File: config.mk
export PLATFORM = ihp-sg13g2
export DESIGN_NAME = mux4_rr_arbiter
export DESIGN_NICKNAME = d
export VERILOG_FILES = /design/src/rtl/mux4_rr_arbiter_pkg.sv /design/src/rtl/mux4_rr_arbiter_pick.sv /design/src/rtl/mux4_rr_arbiter.sv
export SDC_FILE = /design/constraint.sdc
export NUM_CORES = 1
export LEC_CHECK = 0
export CAP_MARGIN = 20
export CORE_MARGIN = 20
export CORE_UTILIZATION = 40
export DETAILED_ROUTE_END_ITERATION = 8
export DONT_BUFFER_PORTS = 1
export PLACE_DENSITY_LB_ADDON = 0.08
export REMOVE_ABC_BUFFERS = 1
export SYNTH_ARGS = -nofsm -noshare
export SYNTH_HDL_FRONTEND = slang
export SYNTH_SLANG_ARGS = --single-unit
File: constraint.sdc
create_clock -name clk -period 1.2 [get_ports clk]
set_input_delay 0.18 -clock clk [delete_from_list [all_inputs] [get_ports clk]]
set_output_delay 0.18 -clock clk [all_outputs]
set_load 0.05 [all_outputs]
File: src/rtl/mux4_rr_arbiter_pkg.sv
// +--------------------------------------------------------------------------+
// | mux4_rr_arbiter_pkg                                                      |
// | Shared state encoding and requester-to-mux-select mapping for the        |
// | round-robin arbiter in front of the 4:1 mux.                             |
// | Revision: 1.0                                                            |
// +--------------------------------------------------------------------------+
`default_nettype none

package mux4_rr_arbiter_pkg;

  typedef enum logic {
    IDLE = 1'b0,
    OWN  = 1'b1
  } arb_state_e;

  // The mux routes i[3] on select 00 and i[0] on select 11.
  localparam logic [1:0] c_SEL_REQ3 = 2'b00;
  localparam logic [1:0] c_SEL_REQ2 = 2'b01;
  localparam logic [1:0] c_SEL_REQ1 = 2'b10;
  localparam logic [1:0] c_SEL_REQ0 = 2'b11;

  function automatic logic [1:0] enc_sel(input logic [1:0] idx);
    logic [1:0] sel;
    case (idx)
      2'd0:    sel = c_SEL_REQ0;
      2'd1:    sel = c_SEL_REQ1;
      2'd2:    sel = c_SEL_REQ2;
      default: sel = c_SEL_REQ3;
    endcase
    return sel;
  endfunction

  function automatic logic [3:0] onehot4(input logic [1:0] idx);
    return 4'b0001 << idx;
  endfunction

endpackage

`default_nettype wire

File: src/rtl/mux4_rr_arbiter_pick.sv
// +--------------------------------------------------------------------------+
// | rr_pick4                                                                 |
// | Combinational round-robin pick: first set request scanning from ptr.     |
// | Revision: 1.0                                                            |
// +--------------------------------------------------------------------------+
`default_nettype none

module rr_pick4 (
  input  logic [3:0] req_i,
  input  logic [1:0] ptr_i,
  output logic       found_o,
  output logic [1:0] winner_o
);

  logic [1:0] w_idx;

  // Scan from the far end so the position nearest ptr is written last and wins.
  always_comb begin
    found_o  = 1'b0;
    winner_o = 2'd0;
    w_idx    = 2'd0;
    for (int k = 3; k >= 0; k--) begin
      w_idx = ptr_i + 2'(k);
      if (req_i[w_idx]) begin
        found_o  = 1'b1;
        winner_o = w_idx;
      end
    end
  end

endmodule

`default_nettype wire

File: src/rtl/mux4_rr_arbiter.sv
// +--------------------------------------------------------------------------+
// | mux4_rr_arbiter                                                          |
// | Round-robin owner selection, mux select drive and burst hold for the     |
// | shared 4:1 mux output channel.                                           |
// | Revision: 1.0                                                            |
// +--------------------------------------------------------------------------+
`default_nettype none

module mux4_rr_arbiter
  import mux4_rr_arbiter_pkg::*;
#(
  parameter int MAX_HOLD = 8,
  parameter int CNT_W    = 8
) (
  input  logic             clk,
  input  logic             rst,
  input  logic [3:0]       req_i,
  input  logic [3:0]       last_i,
  input  logic             out_ready_i,
  output logic [3:0]       gnt_o,
  output logic             sel2_o,
  output logic             sel1_o,
  output logic             out_valid_o,
  output logic             busy_o,
  output logic [CNT_W-1:0] beat_cnt_o
);

  localparam logic [CNT_W-1:0] c_MAX_HOLD = CNT_W'(MAX_HOLD);

  arb_state_e       state_q, state_d;
  logic [3:0]       gnt_q, gnt_d;
  logic [1:0]       sel_q, sel_d;
  logic [1:0]       ptr_q, ptr_d;
  logic [1:0]       owner_q, owner_d;
  logic [CNT_W-1:0] cnt_q, cnt_d;

  logic             w_accept;
  logic             w_release;
  logic [CNT_W-1:0] w_cnt_inc;
  logic [3:0]       w_pick_req;
  logic [1:0]       w_pick_ptr;
  logic             w_found;
  logic [1:0]       w_winner;

  // On a release the old owner is masked and scanning starts just past it.
  assign w_pick_req = (state_q == OWN) ? (req_i & ~onehot4(owner_q)) : req_i;
  assign w_pick_ptr = (state_q == OWN) ? (owner_q + 2'd1) : ptr_q;

  rr_pick4 u_pick (
    .req_i    (w_pick_req),
    .ptr_i    (w_pick_ptr),
    .found_o  (w_found),
    .winner_o (w_winner)
  );

  assign out_valid_o = |(gnt_q & req_i);
  assign w_accept    = out_valid_o && out_ready_i;
  assign w_cnt_inc   = (cnt_q >= c_MAX_HOLD) ? cnt_q : (cnt_q + CNT_W'(1));

  assign w_release = (state_q == OWN) &&
                     (!req_i[owner_q] ||
                      (w_accept && (last_i[owner_q] || (w_cnt_inc == c_MAX_HOLD))));

  always_comb begin
    state_d = state_q;
    gnt_d   = gnt_q;
    sel_d   = sel_q;
    ptr_d   = ptr_q;
    owner_d = owner_q;
    cnt_d   = cnt_q;

    case (state_q)
      IDLE: begin
        if (w_found) begin
          state_d = OWN;
          gnt_d   = onehot4(w_winner);
          sel_d   = enc_sel(w_winner);
          owner_d = w_winner;
          cnt_d   = '0;
        end
      end
      OWN: begin
        if (w_accept) begin
          cnt_d = w_cnt_inc;
        end
        if (w_release) begin
          ptr_d = owner_q + 2'd1;
          if (w_found) begin
            gnt_d   = onehot4(w_winner);
            sel_d   = enc_sel(w_winner);
            owner_d = w_winner;
            cnt_d   = '0;
          end else begin
            // sel keeps pointing at the old owner while nobody holds the channel.
            state_d = IDLE;
            gnt_d   = 4'b0000;
          end
        end
      end
      default: begin
        state_d = IDLE;
        gnt_d   = 4'b0000;
      end
    endcase
  end

  always_ff @(posedge clk or posedge rst) begin
    if (rst) begin
      state_q <= IDLE;
      gnt_q   <= 4'b0000;
      sel_q   <= 2'b00;
      ptr_q   <= 2'd0;
      owner_q <= 2'd0;
      cnt_q   <= '0;
    end else begin
      state_q <= state_d;
      gnt_q   <= gnt_d;
      sel_q   <= sel_d;
      ptr_q   <= ptr_d;
      owner_q <= owner_d;
      cnt_q   <= cnt_d;
    end
  end

  assign gnt_o      = gnt_q;
  assign sel2_o     = sel_q[1];
  assign sel1_o     = sel_q[0];
  assign busy_o     = (state_q == OWN);
  assign beat_cnt_o = cnt_q;

endmodule

`default_nettype wire

**Word-level counts from Yosys, hierarchy flattened**

Index checks and enable logic that the tools add are counted.

- Add/subtract/negate cells: 5
- Magnitude comparators: 6
- Eq/ne operators: 5
- Shift-type cells: 2
- Muxes and demuxes: 42
- Bitwise gates (word level): 4
- Reduce and logical (&&, ||, !) cells: 10

Operator list:

| cell | count |
|---|---|
| two-way mux 8 bit | 5 |
| two-way mux 2 bit | 9 |
| two-way mux 4 bit | 4 |
| one-hot mux 8 bit (2 select lines) | 1 |
| < comparator 2 x 3 -> 1 bit, second input constant | 5 |
| binary-select mux 1 bit (select 2 bit) | 6 |
| two-way mux 1 bit | 12 |
| adder 8 x 1 -> 8 bit, second input constant | 1 |
| bitwise AND 4 bit | 2 |
| equality test 8 x 4 -> 1 bit, second input constant | 1 |
| >= comparator 8 x 4 -> 1 bit, second input constant | 1 |
| one-hot mux 2 bit (2 select lines) | 2 |
| one-hot mux 4 bit (2 select lines) | 1 |
| left shift 1 x 2 -> 4 bit, first input constant | 2 |
| one-hot mux 2 bit (3 select lines) | 1 |
| adder 2 x 1 -> 2 bit, second input constant | 2 |
| adder 2 bit, second input constant | 2 |
| inequality test 2 x 1 -> 1 bit, second input constant | 2 |
| inverter 4 bit | 1 |
| AND reduction 2 bit | 2 |
| OR reduction 4 bit | 1 |
| logical AND 1 bit | 3 |
| equality test 2 x 1 -> 1 bit, second input constant | 1 |
| equality test 2 bit, second input constant | 1 |
| 5 further kinds | 6 |

- Bits in registers: 19
- Input bits: 11
- Word-level logic and storage cells: 80

**Logic depth before layout (Yosys ltp)**

Gate-level depths: netlist (run 1).

- Depth in word-level cells: 15
- Gate-level depth with buffers: 9
- Depth with buffers taken out: 7

**Cells and area by module**

From an unflattened synthesis (run 1), not the netlist that was laid out.

- Cell total of the unflattened synthesis: 117
- Area, all modules: 2,008.4 um2

By module, submodules not included:

| module | instances | cells each | area each (um2) | sequential area each (um2) |
|---|---|---|---|---|
| mux4_rr_arbiter | 1 | 105 | 1,877.8 | 930.8 |
| rr_pick4 | 1 | 12 | 130.6 | 0.0 |

**Worst setup path before layout (run 1)**

Ideal clock, no wire load.

- Path type: register -> register
- From: register state_q (netlist: busy_o)
- To: register gnt_q[2] (netlist: gnt_o[2])
- Data arrival time: 1.352 ns
- Path slack: -0.269 ns
- Stages on the path, launching flop included: 9
- Path buffers: 1
- Clock period less this slack: 1.469 ns
- Cell sequence: dfrbpq_1 -> nand2b_2 -> and3_1 -> or4_1 -> nand3b_1 -> buf_4 -> o21ai_1 -> and2_1 -> a21o_1

- Cells in the longest elaborated chain, start to end: 12
- Elaborated cells on any way between the ends: 31
- Those cells by class: add/sub: 3; eq/ne: 2; shift: 1; mux: 22; bitwise: 1; reduce/logical: 2

Ends and longest elaborated chain:

| what | RTL line | text |
|---|---|---|
| from (decl) | mux4_rr_arbiter.sv:30 | `arb_state_e state_q, state_d;` |
| from (signal assigned) | mux4_rr_arbiter.sv:116 | `state_q <= state_d;` |
| two-way mux 2 bit | mux4_rr_arbiter.sv:47 | `assign w_pick_ptr = (state_q == OWN) ? (owner_q + 2'd1) : ptr_q;` |
| adder 2 bit | mux4_rr_arbiter_pick.sv:23 | `w_idx = ptr_i + 2'(k);` |
| binary-select mux 1 bit (select 2 bit) | mux4_rr_arbiter_pick.sv:24 | `if (req_i[w_idx]) begin` |
| two-way mux 1 bit (not written as such) | mux4_rr_arbiter_pick.sv:24 |  |
| two-way mux 2 bit (4 in a row) | mux4_rr_arbiter_pick.sv:24 |  |
| left shift 1 x 2 -> 4 bit | mux4_rr_arbiter_pkg.sv:34 | `return 4'b0001 << idx;` |
| two-way mux 4 bit | mux4_rr_arbiter.sv:88 | `if (w_found) begin` |
| two-way mux 4 bit | mux4_rr_arbiter.sv:86 | `if (w_release) begin` |
| one-hot mux 4 bit (2 select lines) | mux4_rr_arbiter.sv:72 | `case (state_q)` |
| to (signal assigned) | mux4_rr_arbiter.sv:117 | `gnt_q <= gnt_d;` |
| to (decl) | mux4_rr_arbiter.sv:31 | `logic [3:0] gnt_q, gnt_d;` |

Several ways; a longest one is shown, not always the timed one. The select of a mux whose other input is x is not followed.
A chain may end at the register's enable or synchronous reset.

**Worst setup path after layout (run 1)**

- From: register state_q (netlist: busy_o)
- To: register cnt_q[3] (netlist: beat_cnt_o[3])

- Cells in the longest elaborated chain, start to end: 11
- Elaborated cells on any way between the ends: 23
- Those cells by class: add/sub: 3; eq/ne: 1; mux: 17; bitwise: 1; reduce/logical: 1

Ends and longest elaborated chain:

| what | RTL line | text |
|---|---|---|
| two-way mux 2 bit | mux4_rr_arbiter.sv:47 |  |
| adder 2 bit | mux4_rr_arbiter_pick.sv:23 |  |
| binary-select mux 1 bit (select 2 bit) | mux4_rr_arbiter_pick.sv:24 |  |
| two-way mux 1 bit (not written as such) | mux4_rr_arbiter_pick.sv:24 |  |
| two-way mux 1 bit (4 in a row) | mux4_rr_arbiter_pick.sv:24 |  |
| two-way mux 8 bit | mux4_rr_arbiter.sv:88 |  |
| two-way mux 8 bit | mux4_rr_arbiter.sv:86 |  |
| one-hot mux 8 bit (2 select lines) | mux4_rr_arbiter.sv:72 |  |
| to (signal assigned) | mux4_rr_arbiter.sv:121 | `cnt_q <= cnt_d;` |
| to (decl) | mux4_rr_arbiter.sv:35 | `logic [CNT_W-1:0] cnt_q, cnt_d;` |

Several ways; a longest one is shown, not always the timed one. The select of a mux whose other input is x is not followed.

==> results.md, run 1 <==
Run status:
- The run finished, with violations left.
- The final reports fail on setup timing.

Critical path:
- The setup check on the worst reg-to-reg path leaves a slack of -0.18 ns.
- The stage delay of the slowest cell on the critical path is 0.22 ns.
- The endpoint type of the worst setup path is a register.
- Walking the worst path, the cells encountered are nand2b_2 -> and3_1 -> or4_1 -> nand3b_1 -> buf_1 -> a21oi_2 -> nand3_1 -> a21oi_1.
- The number of buffer and inverter instances along the worst setup path is 1.
- The required time of the critical path is 1.26 ns.
- The slowest stage of the critical path is the or4_1 cell.
- The kind of critical path is register to register.
- The launching element type of the critical path is a register.
- Along the worst path, the maximum fanout reaches 7.
- The data arrival time at the worst-slack endpoint is 1.45 ns.
- The cell family contributing the most delay on the critical path is simple AND/OR/NAND/NOR gates.

Placed design:
- The post-DP HPWL is 3979 um.
- The count of input and output buffers is 0.
- In this run the cell area measured after placement is ~2600 um2.
- The post-place setup slack is -0.2716 ns.
- The last weighted congestion value of the routability-driven placer is 0.4963.

Global routing:
- Entering global routing, the biggest net connects 10 pins.
- The first global-routing pass estimated ~7900 um of wire.
- The total congestion overflow after global routing is 0.
- In the global route stage, overall resource usage came out at 0.05578.
- The number of global-route vias before repair is approximately 1300.
- The initial antenna violation count is 0.

Die:
- The floorplan step defined a die boundary enclosing 13230 um2.
- The width of the die is 115.0 um.
- The number of rows in the core area is 19.
- The core region is 5343 um2.
- For this configuration, the core starts out at a cell density of 0.4214.
- The tap cell count is 0.
- Pin placement for this block handled 27 I/O pins.
- The vertical extent of the die is 115.0 um.

Route:
- For this block, the via count after detailed routing is 1245.
- After detailed routing, the average wire length per cell comes to 23.47 um.
- The number of optimization iterations in the first detailed-route pass is 4.
- The routed via count divided by cell count is 5.845.
- The detailed-routed wire length on Metal3 is 2147 um.
- For this block, wires on Metal2 add up to 2719 um.
- The post-route DRC violation count is 0.
- Once detail routing completed, the nets flagged for antenna violations numbered 0.
- The routed design has 5000 um of wire.
- The sum of Metal4 wire segment lengths after detailed routing is 133 um.
- In this run, the number of DRC markers left after iteration 0 of detailed routing was a little over 70.

STA:
- In the finished design, the share of the clock period the worst path needs comes to 1.154.
- Setup repair after global routing could not meet its margin everywhere.
- The number of max-slew violations in the final report is 0.
- The headroom to the max-slew limit is 0.8976.
- The final setup TNS is -2.282 ns.
- Setup slack on the critical path of the routed design comes to -0.1844 ns.
- For the pin with the worst max-slew slack, the measured transition is 0.2568 ns.
- Static timing analysis puts the maximum clock frequency at 0.7223 GHz.
- The final count of negative-setup-slack endpoints is 16.
- Across the routed clock network, the largest skew measured is between 0.002 and 0.0025 ns.
- The smallest clock period supported by the final layout is computed as 1.384 ns.
- The number of hold-slack violations in the final timing report is 0.
- Hold is met by 0.2922 ns.
- The number of max-fanout violations in the final report was 0.

Logic synthesis:
- The synthesized design contains 19 register bits.
- The post-synthesis instance area is 2252 um2.
- In the synthesized netlist, the number of instances is 148.
- The sequential share of the synthesized area is 0.4134.
- The number of warning messages in the yosys log is 1.
- Each instance of the synthesized netlist takes up on average ~15 um2.
- The netlist uses 29 different library cells.
- The most common flop cell mapped by yosys is dfrbpq_1.

CTS:
- Counting the buffers created by CTS gives 5.
- The number of levels in the clock H-tree is 2.
- The CTS tree is done.
- For the worst-skew pair, the clock arrives at the later sink with an insertion delay of 0.19 ns.
- CTS saw 19 sinks.
- The buffer cell driving the clock tree root is buf_4.
- The buffer levels on the longest clock path is 2.
- After clock tree synthesis, the clock-pin slew on the worst setup and hold paths is 0.04 ns.

Layout:
- The fill cell total of the finished layout is approximately 340.
- The number of antenna repair diodes is 0.
- In the final layout, the share of cells above drive strength 1 is 0.1831.
- Leaving out fill and tap cells, the most frequent cells in the layout are buf_1 (49), dfrbpq_1 (14), a21oi_1 (13), o21ai_1 (13).
- The net count of the finished layout is 225.
- The synthesis-to-layout area growth is 27.32%.
- The finished cells cover roughly 2900 um2.
- The library cell used most frequently in the layout, excluding fill and tap cells, is buf_1.

Power:
- The total leakage power is 0.1652 uW.
- The worst supply voltage drop on vdd is 0.01545 V.
- Power spread over the standard cell area amounts to 1206 nW/um2.

Flow run:
- Across the run, the number of max-cap violations was 0.

Hold path:
- The worst min-delay path class is register to register.
## final timing paths
kind	end	depth (start not counted)	from
max	beat_cnt_o[3]$_DFFE_PP0P_	8	busy_o$_DFF_PP0_
min	ptr_q[1]$_DFFE_PP0P_	2	ptr_q[1]$_DFFE_PP0P_
max reg2reg	beat_cnt_o[3]$_DFFE_PP0P_	8	busy_o$_DFF_PP0_
min reg2reg	ptr_q[1]$_DFFE_PP0P_	2	ptr_q[1]$_DFFE_PP0P_
max in group asynchronous	sel_q[0]$_DFFE_PP0P_	2	rst
min in group asynchronous	beat_cnt_o[4]$_DFFE_PP0P_	1	rst
## metal layers
layer,up-vias,GRT usage,part of all wire
Metal5,-,0,0
Metal4,0,0,0.027
Metal2,549,0.1447,0.54
Metal1,669,-,-
Metal3,27,0.08568,0.43
## sequential cells by signal (all words and copies together), names as in the netlist
name / cells
beat_cnt_o: 8
busy_o: 1
gnt_o: 4
owner_q: 2
ptr_q: 2
sel_q: 2
## cell usage after synthesis (2+ instances only)
library cell  instances  share of area
buf_4                 2          0.013
buf_2                 2         0.0081
dfrbpq_1             19           0.41
and2_1               11          0.044
o21ai_1              13          0.052
nor2_1                8          0.026
a21oi_2               2          0.013
a21oi_1              15          0.060
and3_1                4          0.023
nand2b_1              6          0.024
nor2b_1               5          0.020
nand2b_2              2          0.013
inv_1                 9          0.022
nand3_1               5          0.020
or4_1                 2          0.013
a21o_1                4          0.023
nand2_1              15          0.048
a22oi_1               5          0.024
mux2_1                5          0.040
nor4_1                3          0.015
or2_1                 2         0.0081
mux4_1                2          0.034
## timing repair
item / 4_1_cts / 5_1_grt
pin swaps: 8 / 12
gates cloned: 0 / 0
setup endpoints to repair: 19 / 19
setup buffers: 9 / 4
gates resized for setup: 18 / 9
hold buffers: 0 / 0
## worst min-delay path: cells and delay by family, from the launching register on
family          cells  cell delay [ns]
flops               1             0.18
simple gates        1             0.04
compound gates      1             0.04
## cell type report
class / instances / area [um2] / share of cell area
Inverter: 9 / 50.80 / 0.01772
Clock inverter: 1 / 5.443 / 0.001899
Timing Repair Buffer: 64 / 549.8 / 0.1918
Sequential cell: 19 / 939.9 / 0.3278
Clock buffer: 5 / 72.58 / 0.02532
Multi-Input combinational cell: 115 / 1248 / 0.4354
## kinds of logic after synthesis
family                 count (synthesis)  synth area share
multiplexers                           7           0.07414
AND/OR/NAND/NOR                       67            0.2812
buffers and inverters                 14           0.04593
flip-flops                            19            0.4134
AO/OA/AOI/OAI                         40            0.1788
XOR/XNOR                               1          0.006447
## power breakdown
group	internal, uW	total (uW)	switching, uW
Combinational	886	1860	977
Sequential	1150	1300	145
Clock	155	294	139
Total	2200	3460	1260
## through the flow
step	total power, uW	instances	utilization
after global routing	3691	213	0.5365
after detailed placement	2911	196	0.4856
after floorplan	2379	143	-
after global placement	2889	196	0.4856
final	3457	213	0.5365
after CTS	3426	211	0.5287
Power figures use the tool's default switching activity.
==> run 2: changes to the inputs <==
--- a/config.mk
+++ b/config.mk
@@ -5,11 +5,11 @@
 export SDC_FILE = /design/constraint.sdc
 export NUM_CORES = 1
 export LEC_CHECK = 0
+export BUFFER_PORTS_ARGS = -buffer_cell sg13g2_buf_2
 export CAP_MARGIN = 20
 export CORE_MARGIN = 20
 export CORE_UTILIZATION = 40
 export DETAILED_ROUTE_END_ITERATION = 8
-export DONT_BUFFER_PORTS = 1
 export PLACE_DENSITY_LB_ADDON = 0.08
 export REMOVE_ABC_BUFFERS = 1
 export SYNTH_ARGS = -nofsm -noshare
==> constraint.sdc (replaced) <==
create_clock -name clk -period 1.75 [get_ports clk]
set_input_delay 0.2625 -clock clk [delete_from_list [all_inputs] [get_ports clk]]
set_output_delay 0.2625 -clock clk [all_outputs]
set_load 0.05 [all_outputs]
==> results.md, run 2 (same netlist as run 1, synthesis figures left out) <==
Die:
- The width of the die is 115.0 um.
- The tap cell count is 0.
- For this configuration, the core starts out at a cell density of 0.4214.
- In this run the count of I/O pins placed on the die edge is 27.
- The region available for standard cell placement spans approximately 5300 um2.
- The die is 115.0 um tall.
- The die covers 13230 um2.
- The number of rows in the core area is 19.

STA:
- Setup violations remaining at the end of the flow were counted as 0.
- The final cycle utilization of the critical path is 0.9021.
- Setup repair after global routing left no endpoint under its margin.
- The number of max-fanout violations in the final report is 0.
- For the final database, setup skew stands at 0.004075 ns.
- For the pin with the worst max-slew slack, the measured transition is between 0.2 and 0.3 ns.
- The clock period minus worst slack is 1.579 ns.
- The fmax is between 0.6 and 0.7 GHz.
- The number of max-slew violations in the final report is 0.
- The number of hold-slack violations in the final timing report is 0.
- The headroom to the max-slew limit is 0.8994.
- Setup total negative slack on the finished layout was measured at 0 ns.

Layout:
- The area of the multi-input gates is approximately 1200 um2.
- The number of flip-flops under the largest register name is 8.
- The number of nets in the finished design is 197.
- The repair_antennas step left the layout with diodes totalling 0.
- Once layout is done, the placed cells without fillers occupy 2584 um2.
- The layout cell share with drive strength beyond 1 is 0.1946.
- The library cells used most frequently in the layout, excluding fill and tap cells, are buf_2 (26), dfrbpq_1 (19), a21oi_1 (15), nand2_1 (15), o21ai_1 (13).
- After filler insertion, the fill cell instance count of the layout stands at 336.
- Relative to the synthesized area, the layout overhead comes to 14.75%.
- The share of the core filled with cells in the final layout is 0.4835.
- The commonest non-fill, non-tap cell in the layout is buf_2.
- Registers take 930.8 um2.

Route:
- Using the TritonRoute via totals, the vias-per-cell ratio works out to 6.395.
- The wire length on Metal2 is approximately 2400 um.
- The number of optimization iterations in the first detailed-route pass is 4.
- Wires add up to 4577 um.
- The detailed-routed wire length on Metal3 is a little over 2000 um.
- After the first detailed-routing iteration, the DRC count stood at 79.
- The sum of Metal4 wire segment lengths after detailed routing is 125 um.
- The top layer used by detailed routing is Metal4.
- In this run the remaining antenna-violating nets after routing total 0.
- The final routed wire length divided by cell count is 24.74 um.
- The post-route DRC violation count is 0.
- The via count of the routed design is 1183.

Flow run:
- Across the run, the number of max-cap violations was 0.

Critical path:
- Walking the worst path, the cells encountered are buf_1 -> buf_1 -> mux4_1 -> a21oi_1 -> o21ai_1 -> and3_1 -> or2_1 -> o21ai_1.
- The setup slack on the worst flop-to-flop path is approximately 0.17 ns.
- The cell family contributing the most delay on the critical path is buffers and inverters.
- The kind of critical path is register to register.
- The reg-to-reg critical path startpoint is owner_q[0]$_DFFE_PP0P_.
- At the worst endpoint, the required time is 1.81 ns.
- The cell depth of the worst setup path is 8.
- The data arrival time at the worst-slack endpoint is 1.63 ns.
- The endpoint identified for the worst register-to-register timing path is gnt_o[1]$_DFFE_PP0P_.
- Of all nets on the critical path, the largest fanout is 7.
- STA classifies the critical path startpoint as a register.
- The endpoint type of the worst setup path is a register.
- The number of buffers and inverters on the critical path is 2.
- The slowest stage of the critical path belongs to the cell mux4_1.
- The startpoint of the most critical setup path is owner_q[0]$_DFFE_PP0P_.
- The end point of the critical path is gnt_o[1]$_DFFE_PP0P_.
- The cell depth of the worst flop-to-flop path is 8.
- On the worst path, the slowest cell contributes a delay of 0.26 ns.

CTS:
- The clock net in this run drives a total of 19 sinks.
- TritonCTS built the clock tree.
- The number of buffers inserted during clock tree synthesis is 5.
- The number of setup buffers added after CTS is 0.
- The number of gates resized after CTS is 0.
- The buffer levels on the longest clock path is 2.
- In this run, post-CTS hold repair placed 0 buffers.
- The clock latency of the later-clocked register in the worst-skew pair is roughly 0.18 ns.
- Clock tree synthesis selected as its root buffer the cell buf_4.
- The clock tree synthesis step divided the H-tree into 2 levels.
- The clock-pin slew on the worst setup and hold paths is 0.04 ns.

Hold path:
- The worst min-delay path class is register to register.

Global routing:
- The number of global-route vias before repair is 1179.
- The total congestion overflow after global routing is 0.
- The first-pass GRT wire length is 7279 um.
- Entering global routing, the biggest net connects 9 pins.
- The initial antenna violation count is 0.
- The total global routing track utilization is 0.05054.

Run status:
- The flow ran to the end, and the final reports show no timing, DRC or antenna violations.

Power:
- The share of total power dissipated in sequential elements is 0.415.
- The power density relative to cell area is 812.2 nW/um2.
- The logic gate share of total power is 0.487.
- The analysis attributes to net switching a power of 796.7 uW.
- The fraction of power spent switching nets is 0.3796.
- The worst supply voltage drop on vdd is 0.01271 V.
- Internal power comes to 1302 uW.
- The total leakage power is 0.1826 uW.
- The fraction of power consumed by the clock network is 0.098.

Placed design:
- The HPWL after detailed placement is ~3700 um.
- In this run the cell area measured after placement is 2506 um2.
- The count of input and output buffers is 26.
- Routability-driven placement finished with a final weighted congestion of 0.4788.
## run 2: cell type report
cell class,count,area share
flip-flops and latches,19,0.3603
clock inverters,1,0.002107
multi-input cells,115,0.4712
repair buffers,36,0.1194
inverters,9,0.01896
clock buffers,5,0.02809
## run 2: worst reg2reg max path: stages (launching register included)
cell,delay [ns]
dfrbpq_1,0.24
buf_1,0.19
buf_1,0.17
mux4_1,0.26
a21oi_1,0.08
o21ai_1,0.13
and3_1,0.18
or2_1,0.13
o21ai_1,0.08
## run 2: through the flow
step,worst slack (ns),hold WS [ns],total power (uW),instances
after CTS,0.1593,0.2974,2110,185
final,0.1713,0.2979,2099,185
after detailed placement,0.1860,0.2855,1902,179
after global routing,0.02574,0.3191,2236,185
after global placement,0.1949,0.2778,1893,179
after floorplan,0.1058,0.2626,1631,143
## run 2: worst min path at each step
stage	end	slack, ns	startpoint	cells after the start
detailed placement	ptr_q[1]$_DFFE_PP0P_	0.29	ptr_q[1]$_DFFE_PP0P_	2
global placement	ptr_q[1]$_DFFE_PP0P_	0.28	ptr_q[1]$_DFFE_PP0P_	2
finish	beat_cnt_o[7]$_DFFE_PP0P_	0.30	beat_cnt_o[7]$_DFFE_PP0P_	1
CTS	ptr_q[1]$_DFFE_PP0P_	0.30	ptr_q[1]$_DFFE_PP0P_	2
global route	ptr_q[1]$_DFFE_PP0P_	0.32	ptr_q[1]$_DFFE_PP0P_	2
floorplan	ptr_q[1]$_DFFE_PP0P_	0.26	ptr_q[1]$_DFFE_PP0P_	2
## run 2: layer usage
layer   track usage  up-vias
Metal5            0        -
Metal4            0        0
Metal3      0.08089       41
Metal2       0.1268      530
Metal1            -      612
## run 2: power by group through the flow
stage               Combinational (uW)  Clock, uW  Sequential, uW
detailed placement                1020          0             878
global route                      1120        228             886
CTS                               1030        210             872
floorplan                          620          0            1010
global placement                  1020          0             875
finish                            1020        205             872
==> run 3: changes to the inputs <==
--- a/config.mk
+++ b/config.mk
@@ -5,12 +5,13 @@
 export SDC_FILE = /design/constraint.sdc
 export NUM_CORES = 1
 export LEC_CHECK = 0
+export ABC_AREA = 1
 export BUFFER_PORTS_ARGS = -buffer_cell sg13g2_buf_2
 export CAP_MARGIN = 20
 export CORE_MARGIN = 20
 export CORE_UTILIZATION = 40
 export DETAILED_ROUTE_END_ITERATION = 8
-export PLACE_DENSITY_LB_ADDON = 0.08
+export GPL_ROUTABILITY_DRIVEN = 0
 export REMOVE_ABC_BUFFERS = 1
 export SYNTH_ARGS = -nofsm -noshare
 export SYNTH_HDL_FRONTEND = slang
==> results.md, run 3 <==
Logic synthesis:
- The number of warning messages in the yosys log is 1.
- Of the synthesized area, sequential elements account for 0.4084.
- The average cell area after synthesis is 12.66 um2.
- The post-synthesis instance area is 2279 um2.
- Counting distinct cell types in the post-synthesis netlist gives 22.
- Sorting the synthesized cells by how often they occur yields nand2_1 (58), dfrbpq_1 (19), inv_1 (17).
- The dominant cell by count in the synthesized netlist is nand2_1.
- Of the post-synthesis cell area, the dominant cell type holds 0.4084.
- The gate count after technology mapping is 180.
- The most common flop cell mapped by yosys is dfrbpq_1.
- Ranked by total cell area, the synthesized netlist is headed by dfrbpq_1 (41%), nand2_1 (18%), nand3_1 (6.0%).
- The dominant cell type by area after synthesis is dfrbpq_1.
- The number of storage elements in the synthesis netlist is 19.

Layout:
- The library cells used most frequently in the layout, excluding fill and tap cells, are nand2_1 (56), buf_2 (26), inv_1 (18), dfrbpq_1 (17), nand3_1 (15).
- The net count of the finished layout is 232.
- The share of the core filled with cells in the final layout is 0.4902.
- The number of antenna repair diodes is 0.
- The synthesis-to-layout area growth is 15.68%.
- The register with the most flip-flops in the layout has 8 of them.
- The sequential cell area is slightly above 900 um2.
- The library cell used most frequently in the layout, excluding fill and tap cells, is nand2_1.
- The area of the multi-input gates is 1198 um2.
- Fill cells in the final layout number 343.
- In the final layout, the share of cells above drive strength 1 is 0.2136.

Placed design:
- At the placement stage, the worst setup path has a slack of 0.1237 ns.
- The post-DP HPWL is about 3800 um.
- The count of input and output buffers is 26.

CTS:
- The buffer levels on the longest clock path is 2.
- At the later pin of the worst-skew pair, clock insertion delay measures 0.19 ns.
- Clock-pin slew was measured on the worst setup and hold paths at about 0.040 ns.
- CTS saw 19 sinks.
- The number of buffers inserted during clock tree synthesis is 5.
- The cell sitting at the root of the clock tree is a buf_4.
- The number of levels in the clock H-tree is 2.
- The count of hold buffers inserted by post-cts repair is 0.
- TritonCTS built the clock tree.

STA:
- The final cycle utilization of the critical path is 0.9140.
- Setup slack on the critical path of the routed design comes to 0.1505 ns.
- Setup violations remaining at the end of the flow were counted as 0.
- For the final routed database, the setup TNS stands at 0 ns.
- The final-layout worst hold slack is 0.2888 ns.
- Subtracting the final worst setup slack from the clock period gives approximately 1.6 ns.
- The number of max-fanout violations in the final report came to 0.
- The headroom to the max-slew limit is 0.8994.
- Timing would allow up to 0.6252 GHz.
- The worst clock skew on the final layout is between 0.004 and 0.005 ns.
- At the pin with the least slew margin, the transition time is about 0.25 ns.
- The number of max-slew violations in the final report is 0.
- The number of hold-slack violations in the final timing report came to 0.

Global routing:
- The first-pass GRT wire length is 7826 um.
- The initial antenna violation count came to 0.
- Entering global routing, the biggest net connects 9 pins.
- The total congestion overflow after global routing is 0.
- The number of global-route vias before repair is 1296.
- Across every metal layer, demand over resource in global routing totals 0.05182.

Die:
- The total area inside the core boundary comes to 5378 um2.
- The vertical extent of the die is 115.5 um.
- During tapcell insertion the tool placed 0 well taps.
- The number of ports placed on the die boundary is 27.
- The number of rows in the core area is 19.
- The initial utilization of the core area, before any placement, comes to 0.4238.
- The die covers 13340 um2.
- The width of the die is about 120 um.

Route:
- Dividing the detail-routed wire length by the instance count gives 21.64 um.
- For this block, wires on Metal2 add up to roughly 2500 um.
- In the routed design, unresolved DRC markers number 0.
- After the first detailed-routing iteration, the DRC count stood at 43.
- Wires add up to around 4800 um.
- After detailed routing, the number of vias per cell comes to 5.795.
- The pre-antenna-repair detailed-routing pass consisted of 4 iterations.
- Wire segments on Metal3 add up to 2157 um in the final route.
- The sum of Metal4 wire segment lengths after detailed routing is 78 um.
- Detailed routing inserted a total of 1275 vias.
- The final antenna-violating net count is 0.

Critical path:
- At the worst endpoint, the required time is 1.82 ns.
- In this run the register-to-register setup slack is 0.15 ns.
- STA classifies the critical path endpoint as a register.
- The kind of critical path is register to register.
- The largest fanout on the critical path is 5.
- The data arrival time at the worst-slack endpoint is about 1.7 ns.
- The number of cells on the worst reg-to-reg path is 11.
- The launching element type of the critical path is a register.

Run status:
- The flow ran to the end, and the final reports show no timing, DRC or antenna violations.

Power:
- Of the total power, combinational logic draws 0.570.
- The worst supply voltage drop on vdd is between 0.01 and 0.015 V.
- Of the total power, the share spent switching nets is 0.4578.
- The register share of total power is 0.350.
- The power density relative to cell area is 988.9 nW/um2.
- The reported net switching power is about 1200 uW.
- Of the total power, the clock network draws 0.080.
- The internal power of the cells totals 1413 uW.
- In this run the static leakage power is 0.1806 uW.

Hold path:
- The number of cells traversed by the worst hold path is 1.
- The worst hold path belongs to the class register to register.

Flow run:
- The tool flagged a number of max-cap violations equal to 0.
run 3: cell count changes in the layout (fill, tap and decap cells not counted), sizes merged, moves of 6 or more:
cell,before,now
nand2,15,61
and2,11,0
a21oi,17,11
nor2,8,16
nand3,5,15
inv,10,21
run 3: critical path: stages (launching register included):
cell,delay (ns)
dfrbpq_1,0.22
inv_1,0.09
nor2_1,0.13
a21oi_1,0.10
o21ai_1,0.19
nand2_2,0.09
nor2_2,0.06
nand3_1,0.17
nor2_2,0.15
nand2b_2,0.15
nand2_1,0.07
nand2_1,0.05
run 3: final timing paths:
path                                            from                         to
max                           owner_q[1]$_DFFE_PP0P_       gnt_o[0]$_DFFE_PP0P_
min                        beat_cnt_o[7]$_DFFE_PP0P_  beat_cnt_o[7]$_DFFE_PP0P_
max reg2reg                   owner_q[1]$_DFFE_PP0P_       gnt_o[0]$_DFFE_PP0P_
min reg2reg                beat_cnt_o[7]$_DFFE_PP0P_  beat_cnt_o[7]$_DFFE_PP0P_
max in group asynchronous                        rst       gnt_o[3]$_DFFE_PP0P_
min in group asynchronous                        rst       gnt_o[2]$_DFFE_PP0P_
run 3: per-layer routing:
layer,share of wire,track usage,vias to the layer above
Metal1,-,-,678
Metal4,0.016,0.001408,0
Metal3,0.45,0.08399,22
Metal2,0.53,0.1275,575
Metal5,0,0,-
run 3: timing repair:
item                                    CTS  global route
setup buffers                             0             3
gates resized for setup                   0             6
endpoints found under the setup margin    0            15
run 3: power groups by stage:
stage               Sequential, uW  Clock [uW]  Combinational, uW
global placement               912           0               1390
CTS                            910         214               1420
global route                   929         232               1680
floorplan                     1040           0                917
finish                         913         208               1490
detailed placement             916           0               1410
run 3: cell families after synthesis:
| group | share of synthesized area |
|---|---|
| muxes | 0.007962 |
| xor gates and xnor gates | 0.006370 |
| DFF | 0.4084 |
| buffers and inverters | 0.07245 |
| AOI/OAI and AO/OA | 0.1218 |
| and+or+nand+nor | 0.3830 |
run 3: stage by stage:
stage	cells	total power, uW	cell area [um2]
5_1_grt	220	2840	2636
4_1_cts	217	2546	2596
2_1_floorplan	178	1960	2232
3_5_place_dp	211	2329	2518
3_3_place_gp	211	2306	2518
6_report	220	2607	2636
run 3: cell type report:
type	instances	share of cell area
Clock buffer	5	0.02753
Clock inverter	1	0.002065
Inverter	20	0.04474
Multi-Input combinational cell	139	0.4542
Sequential cell	19	0.3544
Timing Repair Buffer	36	0.1170
